==> src/rtl/cpu_pkg.sv <==
// cpu_pkg: opcodes, sequencer states and instruction field positions shared by the CPU blocks
package cpu_pkg;

    localparam logic [3:0] OP_NOP  = 4'b0000;
    localparam logic [3:0] OP_ADD  = 4'b1000;
    localparam logic [3:0] OP_SUB  = 4'b0100;
    localparam logic [3:0] OP_BEQ  = 4'b1100;
    localparam logic [3:0] OP_BLT  = 4'b1101;
    localparam logic [3:0] OP_BGT  = 4'b1110;
    localparam logic [3:0] OP_HALT = 4'b1111;

    localparam int FIELD_W = 4;
    localparam int OPC_LSB = 12;
    localparam int RD_LSB  = 8;
    localparam int RS1_LSB = 4;
    localparam int RS2_LSB = 0;

    typedef enum logic [2:0] {
        S_IDLE,
        S_FETCH,
        S_DECODE,
        S_EXECUTE,
        S_WRITEBACK,
        S_HALT
    } state_t;

    function automatic logic is_branch(input logic [3:0] op);
        return op == OP_BEQ || op == OP_BLT || op == OP_BGT;
    endfunction

    function automatic logic is_arith(input logic [3:0] op);
        return op == OP_ADD || op == OP_SUB;
    endfunction

endpackage

==> src/rtl/cpu_control_unit.sv <==
// cpu_control_unit: four-cycle fetch/decode/execute/writeback sequencer driving the ALU
module cpu_control_unit
    import cpu_pkg::*;
#(
    parameter int PC_W   = 8,
    parameter int DATA_W = 16
) (
    input  logic              clk,
    input  logic              rst,
    input  logic              run,
    output logic [PC_W-1:0]   imem_addr,
    input  logic [DATA_W-1:0] imem_rdata,
    output logic [3:0]        rf_raddr1,
    output logic [3:0]        rf_raddr2,
    input  logic [DATA_W-1:0] rf_rdata1,
    input  logic [DATA_W-1:0] rf_rdata2,
    output logic              rf_we,
    output logic [3:0]        rf_waddr,
    output logic [DATA_W-1:0] rf_wdata,
    output logic [3:0]        alu_code,
    output logic [DATA_W-1:0] alu_data1,
    output logic [DATA_W-1:0] alu_data2,
    input  logic [DATA_W-1:0] alu_accum,
    input  logic              alu_pc_branch,
    output logic [PC_W-1:0]   pc,
    output logic              halted,
    output logic              retire
);

    state_t            state_q, state_d;
    logic [PC_W-1:0]   pc_q, pc_d;
    logic [DATA_W-1:0] ir_q, ir_d;
    logic [DATA_W-1:0] accum_q, accum_d;
    logic              taken_q, taken_d;

    logic [3:0]        opcode, rd, rs1, rs2;
    logic [PC_W-1:0]   offset_ext;
    logic              exec, wb;

    assign opcode     = ir_q[OPC_LSB +: FIELD_W];
    assign rd         = ir_q[RD_LSB +: FIELD_W];
    assign rs1        = ir_q[RS1_LSB +: FIELD_W];
    assign rs2        = ir_q[RS2_LSB +: FIELD_W];
    assign offset_ext = {{(PC_W-FIELD_W){rd[3]}}, rd};
    assign exec       = state_q == S_EXECUTE;
    assign wb         = state_q == S_WRITEBACK;

    // Next-state and datapath register updates for each sequencer phase
    always_comb begin
        state_d = state_q;
        pc_d    = pc_q;
        ir_d    = ir_q;
        accum_d = accum_q;
        taken_d = taken_q;
        case (state_q)
            S_IDLE:      state_d = run ? S_FETCH : S_IDLE;
            S_FETCH:     state_d = S_DECODE;
            S_DECODE: begin
                ir_d    = imem_rdata;
                state_d = S_EXECUTE;
            end
            S_EXECUTE: begin
                accum_d = alu_accum;
                taken_d = alu_pc_branch;
                state_d = S_WRITEBACK;
            end
            S_WRITEBACK: begin
                pc_d    = pc_q + PC_W'(1) + ((is_branch(opcode) && taken_q) ? offset_ext : '0);
                state_d = opcode == OP_HALT ? S_HALT : run ? S_FETCH : S_IDLE;
            end
            default:     state_d = state_q;
        endcase
    end

    // State registers; reset abandons any in-flight instruction
    always_ff @(posedge clk) begin
        if (rst) begin
            state_q <= S_IDLE;
            pc_q    <= '0;
            ir_q    <= '0;
            accum_q <= '0;
            taken_q <= 1'b0;
        end else begin
            state_q <= state_d;
            pc_q    <= pc_d;
            ir_q    <= ir_d;
            accum_q <= accum_d;
            taken_q <= taken_d;
        end
    end

    // Outputs are decoded from registered state so they are quiet outside their phase
    assign imem_addr = state_q == S_FETCH ? pc_q : '0;
    assign rf_raddr1 = exec ? rs1 : '0;
    assign rf_raddr2 = exec ? rs2 : '0;
    assign alu_code  = (exec && (is_arith(opcode) || is_branch(opcode))) ? opcode : OP_NOP;
    assign alu_data1 = exec ? rf_rdata1 : '0;
    assign alu_data2 = exec ? rf_rdata2 : '0;
    assign rf_we     = wb && is_arith(opcode);
    assign rf_waddr  = rf_we ? rd : '0;
    assign rf_wdata  = rf_we ? accum_q : '0;
    assign retire    = wb;
    assign halted    = state_q == S_HALT;
    assign pc        = pc_q;

endmodule

==> config.mk <==
export PLATFORM = ihp-sg13g2
export DESIGN_NAME = cpu_control_unit
export DESIGN_NICKNAME = d
export VERILOG_FILES = /design/src/rtl/cpu_pkg.sv /design/src/rtl/cpu_control_unit.sv
export SDC_FILE = /design/constraint.sdc
export NUM_CORES = 1
export LEC_CHECK = 0
export BUFFER_PORTS_ARGS = -buffer_cell sg13g2_buf_2
export CAP_MARGIN = 20
export CELL_PAD_IN_SITES_DETAIL_PLACEMENT = 1
export CELL_PAD_IN_SITES_GLOBAL_PLACEMENT = 2
export CORE_MARGIN = 20
export CORE_UTILIZATION = 27
export CTS_CLUSTER_DIAMETER = 50
export DETAILED_ROUTE_END_ITERATION = 12
export GPL_TIMING_DRIVEN = 1
export PLACE_DENSITY = 0.85
export SKIP_LAST_GASP = 1
export SLEW_MARGIN = 20
export SYNTH_ARGS = -nofsm -noshare
export SYNTH_HDL_FRONTEND = slang
export SYNTH_SLANG_ARGS = --single-unit
export TNS_END_PERCENT = 50
==> constraint.sdc <==
create_clock -name clk -period 1.55 [get_ports clk]
set_input_delay 0.155 -clock clk [delete_from_list [all_inputs] [get_ports clk]]
set_output_delay 0.155 -clock clk [all_outputs]
set_load 0.01 [all_outputs]
==> results of run 1 <==
power by group:
part	internal, W	switching (W)
clock network	0.000222	0.000273
registers	0.00159	0.0000226
logic	0.000107	0.000127
tightest hold or removal path, delay by kind of cell:
family,cells,cell delay (ps)
AOI/OAI and AO/OA,1,50
buffers and inverters,1,60
and+or+nand+nor,1,30
worst min-delay path by stage:
stage | end | slack, ps | startpoint
5_1_grt | accum_q[9] | 80 | alu_accum[9]
3_5_place_dp | taken_q | 290 | taken_q
4_1_cts | ir_q[2] | 80 | imem_rdata[2]
3_3_place_gp | ir_q[1] | 290 | ir_q[1]
2_1_floorplan | accum_q[1] | 260 | alu_accum[1]
6_report | ir_q[2] | 90 | imem_rdata[2]
per-layer routing:
layer   vias to the layer above  global-route usage
Metal5                        -                   0
Metal4                        0                   0
Metal3                       16              0.0950
Metal2                     1270               0.181
Metal1                     1551                   -
cell usage after synthesis (2+ instances only):
library cell  number
nor2_1            17
nand2_2            2
nor3_1             4
inv_1              7
xnor2_1            4
dfrbpq_1          44
a21oi_1           46
nor4_1             3
nor2b_1            4
buf_1             19
a221oi_1           3
nand2_1           75
a21o_1             4
or4_2              3
and3_1             2
buf_2              2
buf_4              2
nand3_1            5
mux2_1             3
o21ai_1           10
or3_1              2
and2_1            74
timing repair:
| item | 4_1_cts | 5_1_grt |
|---|---|---|
| setup buffers | 1 | 1 |
| pin swaps | 0 | 0 |
| setup endpoints to repair | 27 | 61 |
| gates resized for setup | 3 | 5 |
cells by family after synthesis:
family                    synth area share
DFF                                  0.447
AOI/OAI and AO/OA                    0.125
xor gates and xnor gates            0.0151
other                              0.00151
buffers and inverters               0.0478
and+or+nand+nor                      0.352
muxes                               0.0113
final cells by class:
cell class / count / area [µm²]
inverters: 8 / 45.4
flip-flops and latches: 44 / 2160
clock inverters: 4 / 21.8
tie cells: 44 / 319
multi-input cells: 269 / 2450
clock buffers: 9 / 131
fillers: 1313 / 10300
repair buffers: 187 / 1680
sequential cells by signal (all words and copies together), names as in the netlist:
name and flops:
accum_q 16, taken_q 1, state_q 3, pc 8
ir_q 16
per-stage QoR:
stage                     cell area [µm²]  setup WS (ps)  instances
final                                6800            137        565
after global routing                 6800          -16.9        565
after CTS                            6770          -23.1        564
after detailed placement             6610            124        550
after global placement               6610            186        550
after floorplan                      5130            244        388
==> impl_metrics.csv, run 1 <==
group,metric,value,unit
status,status,"completed",
worst_setup_path,cp-startpoint,"ir_q[13]",
drt,route.metal4.wl,79,µm
clocking,clock_latency,230,ps
clocking,cts_tree,"done",
worst_setup_path,cp-start-kind,"register",
worst_setup_path,critical_path.slowest_cell,"dfrbpq_1",
floorplan,nWellTaps,0,
worst_setup_path,crit_end,"pc[4]",
worst_setup_path,arrival,1530,ps
worst_setup_path,path_cells,"nand2_2 -> nand2_2 -> a221oi_1 -> buf_1 -> or4_2 -> a21oi_1 -> mux2_1",
floorplan,core_area,0.0171,mm²
worst_setup_path,r2r_cells,7,
drt,drt_pass1_iterations,4,
drt,post_drt_via_cell_ratio,5.02,
drt,top_layer,"Metal4",
sta,setup_violations,0,
worst_setup_path,cp_num_cells,7,
worst_setup_path,crit_fanout,8,
placed_design,hpwl,12600,µm
sta,drv_fanout,0,
drt,vias,2837,
worst_setup_path,r2r_end,"pc[4]",
floorplan,num_rows,34,
job,cap_violations,0,
synth,avgSynthCellArea,14.0,µm²
clocking,cts.sinks,44,
clocking,clk_path_buf_depth,2,
finish,nets,631,
sta,holdWs,90.7,ps
drt,drc,0,
sta,timing.final.crit_share,0.911,
synth,synth_flop_cell,"dfrbpq_1",
global_route,grt_pass1_vias,3058,
synth,synth_top_cell_by_area,"dfrbpq_1",
sta,finalHoldViolations,0,
worst_setup_path,crit_top_cell,"nand2_2",
synth,yosysSeqAreaShare,0.447,
clocking,root_buffer,"buf_4",
sta,fin_tns_setup,0,ps
synth,synth_cells,345,
clocking,cts.htree.levels,3,
finish,area_delta_synth_final,41.1,%
worst_setup_path,critPathTopFamily,"simple AND/OR/NAND/NOR gates",
sta,drv_slew,0,
worst_setup_path,endpoint_kind,"register",
sta,max_freq,708,MHz
worst_setup_path,required,1670,ps
hold_path,min_path_cells,3,
global_route,antenna_found_initial,0,
sta,fin_skew,9.13,ps
synth,ys_ff_latch,44,
hold_path,min_path_type,"input port to register",
synth,synthTopCellsByArea,"dfrbpq_1, and2_1, nand2_1",
global_route,grt_max_degree,9,
sta,period_minus_slack,1410,ps
global_route,grt_first_pass_wirelength,22400,µm
finish,diodes,0,
finish,layout-drive-gt1-share,0.322,
floorplan,io-pin-count,151,
finish,utilization,0.397,
worst_setup_path,critPathBufInv,1,
worst_setup_path,slowest_delay,260,ps
synth,syn_area,0.00482,mm²
global_route,gr-total-overflow,0,
sta,rsz0062_at_grt,"yes",
sta,tightestPinTransition,334,ps
finish,mostFrequentLayoutCell,"buf_2",
synth,ys_warn_count,1,
drt,wl_per_cell,26.1,µm
clocking,numCtsBuffers,9,
worst_setup_path,r2r_setup_slack,140,ps
floorplan,die_w,174,µm
drt,first_iter_violations,95,
power_and_ir_drop,leakagePower,616,nW
floorplan,die_h,174,µm
power_and_ir_drop,finalPower,0.00234,W
clocking,clk_pin_slew,50,ps
drt,routed_wl,14700,µm
power_and_ir_drop,pwr_density_cell,344,mW/mm²
sta,slew_headroom,0.867,
global_route,grt_usage,0.0665,
clocking,hold_buffers,0,
worst_setup_path,path_class,"register to register",
drt,wl_metal3,5950,µm
finish,final_cell_mix,"buf_2, nand2_1, and2_1, a21oi_1, tiehi",
floorplan,die_area,0.0301,mm²
floorplan,start_util,0.281,
worst_setup_path,regToRegStartpoint,"ir_q[13]",
drt,drt-metal2-wl,8690,µm
synth,synth_cell_types,32,
placed_design,numPortBuffers,150,
placed_design,routabilityCongestion,0.576,
power_and_ir_drop,irDropWorstVdd,3.63,mV
drt,detail-route-antenna-nets,0,
synth,synth_top_area_share,0.447,
(Power assumes the default switching activity.)
==> run 2, diff against run 1 <==
--- a/config.mk
+++ b/config.mk
@@ -6,7 +6,6 @@
 export NUM_CORES = 1
 export LEC_CHECK = 0
 export BUFFER_PORTS_ARGS = -buffer_cell sg13g2_buf_2
-export CAP_MARGIN = 20
 export CELL_PAD_IN_SITES_DETAIL_PLACEMENT = 1
 export CELL_PAD_IN_SITES_GLOBAL_PLACEMENT = 2
 export CORE_MARGIN = 20
@@ -15,6 +14,7 @@
 export DETAILED_ROUTE_END_ITERATION = 12
 export GPL_TIMING_DRIVEN = 1
 export PLACE_DENSITY = 0.85
+export REMOVE_ABC_BUFFERS = 1
 export SKIP_LAST_GASP = 1
 export SLEW_MARGIN = 20
 export SYNTH_ARGS = -nofsm -noshare
==> constraint.sdc (replaced) <==
create_clock -name clk -period 1.55 [get_ports clk]
set_input_delay 0.31 -clock clk [delete_from_list [all_inputs] [get_ports clk]]
set_output_delay 0.31 -clock clk [all_outputs]
set_load 0.01 [all_outputs]
==> run 2 against run 1 <==
Total power decreased by 0.22%. Routed wire length is 1.7% lower. Clock skew decreased by 1.7 ps. Non-clock buffer count grew 11. First-iteration DRC count grew 47%. Combinational power hardly changed. Sequential cell count stayed put. Sequential power hardly changed. Final cell count rose by 1.9%. Global-route usage is 0.22 points lower. Worst hold slack better by 150 ps. Critical path type is now register to output port. Largest cell class unchanged. Largest power group unchanged.
==> impl_metrics.csv, run 2 (synthesized netlist as in run 1, its figures left out) <==
group,metric,value,unit
clocking,root_buffer,"buf_4",
power_and_ir_drop,pwr_density_cell,338,mW/mm²
floorplan,die_area,0.0301,mm²
floorplan,num_rows,34,
global_route,grt_pass1_vias,3022,
sta,setup_violations,0,
drt,drc,0,
power_and_ir_drop,leakagePower,608,nW
finish,nets,642,
clocking,numCtsBuffers,9,
sta,period_minus_slack,1450,ps
worst_setup_path,critical_path.slowest_cell,"dfrbpq_2",
placed_design,hpwl,12400,µm
sta,tightestPinTransition,411,ps
sta,drv_slew,0,
floorplan,die_w,174,µm
global_route,grt_first_pass_wirelength,21700,µm
hold_path,min_path_cells,2,
floorplan,nWellTaps,0,
finish,diodes,0,
sta,holdWs,236,ps
finish,stdcell_count,576,
drt,routed_wl,14500,µm
drt,wl_per_cell,25.1,µm
status,status,"completed",
clocking,cts_tree,"done",
finish,area_delta_synth_final,43.2,%
drt,vias,2788,
worst_setup_path,cp-start-kind,"register",
power_and_ir_drop,irDropWorstVdd,3.35,mV
worst_setup_path,path_class,"register to output port",
global_route,grt_usage,0.0643,
clocking,clk_pin_slew,50,ps
finish,layout-drive-gt1-share,0.325,
drt,drt_pass1_iterations,4,
placed_design,routabilityCongestion,0.636,
worst_setup_path,cp_num_cells,6,
sta,drv_fanout,0,
clocking,clk_path_buf_depth,2,
sta,fin_tns_setup,0,ps
placed_design,placed_cells,552,
hold_path,min_path_type,"input port to register",
sta,slew_headroom,0.836,
worst_setup_path,arrival,1140,ps
global_route,gr-total-overflow,0,
global_route,antenna_found_initial,0,
worst_setup_path,crit_top_cell,"buf_2",
floorplan,die_h,174,µm
worst_setup_path,required,1240,ps
finish,n_fill_cell,1339,
worst_setup_path,path_cells,"nor2b_2 -> and2_2 -> buf_8 -> buf_2 -> and2_1 -> buf_2",
clocking,clock_latency,230,ps
drt,first_iter_violations,140,
worst_setup_path,critPathTopFamily,"simple AND/OR/NAND/NOR gates",
finish,utilization,0.403,
sta,finalHoldViolations,0,
floorplan,core_area,0.0171,mm²
sta,fin_skew,7.40,ps
worst_setup_path,slowest_delay,220,ps
clocking,cts.htree.levels,3,
worst_setup_path,r2r_cells,6,
drt,detail-route-antenna-nets,0,
worst_setup_path,crit_fanout,8,
clocking,cts.sinks,44,
worst_setup_path,critPathBufInv,3,
sta,max_freq,692,MHz
worst_setup_path,endpoint_kind,"output port",
job,cap_violations,0,
clocking,hold_buffers,0,
floorplan,start_util,0.281,
finish,mostFrequentLayoutCell,"buf_2",
placed_design,numPortBuffers,150,
sta,timing.final.crit_share,0.932,
drt,post_drt_via_cell_ratio,4.84,
finish,final_cell_mix,"buf_2, nand2_1, and2_1, a21oi_1, tiehi",
global_route,grt_max_degree,9,
floorplan,io-pin-count,151,
run 2: cell count changes in the layout (fill, tap and decap cells not counted):
cell      before  now
nor2_2         1    2
buf_1         30   39
dfrbpq_1      42   40
nor2_1        17   16
buf_2        154  155
dfrbpq_2       2    4
buf_8          2    3
run 2: cell type report:
cell class	count	area, µm²	area share
Clock buffer	9	131	0.0189
Clock inverter	4	21.8	0.00315
Inverter	8	45.4	0.00657
Multi-Input combinational cell	269	2450	0.355
Sequential cell	44	2160	0.313
Tie cell	44	319	0.0462
Timing Repair Buffer	198	1770	0.257
run 2: what timing repair did:
item,CTS,global route
pin swaps,0,3
endpoints found under the setup margin,52,69
setup buffers,5,6
gates resized for setup,6,14
run 2: report_power, final:
group / switching, W / internal [W] / total, W
logic: 0.000127 / 0.000108 / 0.000235
clock network: 0.000265 / 0.000221 / 0.000487
registers: 0.0000229 / 0.00159 / 0.00161
total: 0.000416 / 0.00192 / 0.00234
run 2: path summary, 6_finish.rpt:
path,start,end,slack [ps]
min,rst,pc[6],240
max,state_q[0],alu_data2[8],100
min reg2reg,ir_q[5],ir_q[5],300
max reg2reg,ir_q[14],pc[7],130
run 2: per-layer routing:
| layer | global-route usage | part of all wire | routed length, µm |
|---|---|---|---|
| Metal2 | 0.144 | 0.49 | 7130 |
| Metal3 | 0.116 | 0.50 | 7290 |
| Metal4 | 0 | 0.0039 | 56 |
| Metal5 | 0 | 0 | 0 |
run 2: through the flow:
step                      area (µm²)  setup WS [ps]  power (W)
after floorplan                 4950           -285    0.00173
after global placement          6600            150    0.00185
after detailed placement        6600           61.9    0.00186
after CTS                       6800          -8.55    0.00235
after global routing            6910          -5.36    0.00244
final                           6910            105    0.00234
==> run 3, diff against run 2 <==
--- a/config.mk
+++ b/config.mk
@@ -5,6 +5,7 @@
 export SDC_FILE = /design/constraint.sdc
 export NUM_CORES = 1
 export LEC_CHECK = 0
+export ABC_AREA = 1
 export BUFFER_PORTS_ARGS = -buffer_cell sg13g2_buf_2
 export CELL_PAD_IN_SITES_DETAIL_PLACEMENT = 1
 export CELL_PAD_IN_SITES_GLOBAL_PLACEMENT = 2
@@ -13,7 +14,7 @@
 export CTS_CLUSTER_DIAMETER = 50
 export DETAILED_ROUTE_END_ITERATION = 12
 export GPL_TIMING_DRIVEN = 1
-export PLACE_DENSITY = 0.85
+export PLACE_DENSITY = 0.87
 export REMOVE_ABC_BUFFERS = 1
 export SKIP_LAST_GASP = 1
 export SLEW_MARGIN = 20
==> run 3 against run 2 <==
Utilization up 0.61 points. Combinational power up 33%. First-iteration DRC count decreased by 41%. Critical path depth up 8. Synthesized area is 3.8% lower. Highest routed layer unchanged. Worst hold slack worse by 20 ps. Via count is 2.5% lower. Sequential cell count is the same.
==> impl_metrics.csv, run 3 <==
group,metric,value,unit
status,status,"completed",
worst_setup_path,r2r_cells,14,
finish,diodes,0,
sta,finalHoldViolations,0,
synth,ys_warn_count,1,
placed_design,dp_slack,74.3,ps
drt,route.metal4.wl,83,µm
synth,syn_area,0.00464,mm²
synth,synth_common_cells,"inv_1, nor2b_1, a21oi_1, dfrbpq_1, o21ai_1",
floorplan,die_w,171,µm
synth,yosysSeqAreaShare,0.465,
finish,nets,629,
sta,timing.final.ws_setup,114,ps
synth,synthTopCellsByArea,"dfrbpq_1, nor2b_1, a21oi_1",
placed_design,numPortBuffers,150,
floorplan,die_area,0.0293,mm²
sta,slew_headroom,0.862,
global_route,grt_usage,0.0628,
sta,period_minus_slack,1440,ps
global_route,grt_first_pass_wirelength,20100,µm
floorplan,die_h,171,µm
sta,tightestPinTransition,347,ps
clocking,root_buffer,"buf_4",
clocking,clk_pin_slew,50,ps
worst_setup_path,endpoint_kind,"register",
global_route,grt_pass1_vias,2942,
worst_setup_path,cp_num_cells,14,
worst_setup_path,required,1670,ps
drt,post_drt_via_cell_ratio,4.83,
sta,drv_slew,0,
job,cap_violations,0,
worst_setup_path,critical_path.slowest_cell,"dfrbpq_1",
drt,drc,0,
placed_design,place_area,0.00638,mm²
worst_setup_path,arrival,1550,ps
global_route,gr-total-overflow,0,
placed_design,hpwl,11800,µm
worst_setup_path,path_class,"register to register",
worst_setup_path,crit_fanout,4,
floorplan,num_rows,33,
drt,first_iter_violations,83,
finish,layout-drive-gt1-share,0.343,
finish,n_fill_cell,1253,
worst_setup_path,slowest_delay,200,ps
sta,timing.final.crit_share,0.927,
drt,wl_per_cell,24.8,µm
drt,drt-metal2-wl,8410,µm
floorplan,nWellTaps,0,
finish,mostFrequentLayoutCell,"buf_2",
clocking,numCtsBuffers,9,
clocking,cts.sinks,44,
clocking,clock_latency,240,ps
synth,avgSynthCellArea,13.6,µm²
synth,ys_ff_latch,44,
worst_setup_path,cp-start-kind,"register",
synth,synth_top_cell_by_area,"dfrbpq_1",
sta,max_freq,696,MHz
drt,detail-route-antenna-nets,0,
clocking,cts.htree.levels,3,
synth,synth_top_area_share,0.465,
power_and_ir_drop,pwr_density_cell,372,mW/mm²
clocking,clk_path_buf_depth,2,
synth,synth_cells,342,
finish,final_cell_mix,"buf_2, inv_1, nor2b_1, tiehi",
drt,wl_metal3,5500,µm
sta,rsz0062_at_grt,"yes",
finish,area_delta_synth_final,43.5,%
drt,routed_wl,14000,µm
synth,synth_cell_types,24,
finish,final_cell_area,0.00666,mm²
drt,drt_pass1_iterations,4,
sta,fin_skew,6.28,ps
clocking,cts_tree,"done",
worst_setup_path,path_cells,"nand2_2 -> inv_1 -> nor3_2 -> nand2_2 -> xnor2_1 -> nor2b_2 -> nor2b_2 -> nand2_2 -> nand3_1 -> nand3_1 -> nand3_1 -> nand2_1 -> nand2_1 -> nor2b_1",
sta,drv_fanout,0,
global_route,antenna_found_initial,0,
synth,synth.most_common_cell,"inv_1",
hold_path,min_path_cells,2,
global_route,grt_max_degree,9,
worst_setup_path,critPathTopFamily,"simple AND/OR/NAND/NOR gates",
power_and_ir_drop,irDropWorstVdd,5.06,mV
synth,synth_flop_cell,"dfrbpq_1",
floorplan,io-pin-count,151,
power_and_ir_drop,finalPower,0.00247,W
sta,setup_violations,0,
drt,vias,2717,
hold_path,min_path_type,"input port to register",
power_and_ir_drop,leakagePower,578,nW
placed_design,routabilityCongestion,0.527,
worst_setup_path,critPathBufInv,1,
floorplan,start_util,0.285,
floorplan,core_area,0.0163,mm²
-- run 3: changes by cell type after synthesis, sizes merged, moves of 6 or more --
| cell | delta |
|---|---|
| nor2 | +16 |
| nand2 | -55 |
| inv | +47 |
| and2 | -74 |
| nand3 | +6 |
| nor2b | +50 |
| o21ai | +30 |
-- run 3: final timing paths --
check / from / end / slack, ps
min: rst / pc[0] / 220
max reg2reg: ir_q[12] / pc[7] / 110
min reg2reg: ir_q[6] / ir_q[6] / 300
max: ir_q[12] / pc[7] / 110
-- run 3: logic make-up after synthesis --
kind of cell              after synthesis  synth area share
AOI/OAI and AO/OA                      87             0.173
xor gates and xnor gates                7            0.0219
buffers and inverters                  74            0.0962
DFF                                    44             0.465
other                                   1           0.00156
and+or+nand+nor                       129             0.242
-- run 3: power by group --
part	internal (W)	switching, W
logic	0.000145	0.000167
registers	0.00164	0.0000296
clock network	0.000221	0.000270
total	0.00201	0.000466
-- run 3: metal layers --
| metal | global-route usage | part of all wire |
|---|---|---|
| Metal5 | 0 | 0 |
| Metal4 | 0.000785 | 0.0059 |
| Metal3 | 0.0926 | 0.39 |
| Metal2 | 0.167 | 0.60 |
-- run 3: what timing repair did --
action / in CTS / in global routing
hold buffers: 0 / 0
pin swaps: 1 / 2
setup endpoints to repair: 29 / 60
setup buffers: 4 / 2
gates resized for setup: 6 / 17
hold endpoints to repair: 0 / 0
-- run 3: cell type report --
cell class / count / area (µm²) / share of cell area
Multi-Input combinational cell: 223 / 2050 / 0.308
Clock inverter: 4 / 21.8 / 0.00327
Tie cell: 44 / 319 / 0.0480
Inverter: 55 / 316 / 0.0474
Sequential cell: 44 / 2160 / 0.324
Clock buffer: 9 / 131 / 0.0196
Timing Repair Buffer: 184 / 1660 / 0.250
-- run 3: per-stage QoR --
step	setup TNS [ps]	util	hold slack, ps	cells
after CTS	0	0.404	206	561
after global routing	-71.4	0.409	197	563
after global placement	0	0.391	283	544
after floorplan	-33880	-	271	366
final	0	0.409	216	563
after detailed placement	0	0.391	286	544
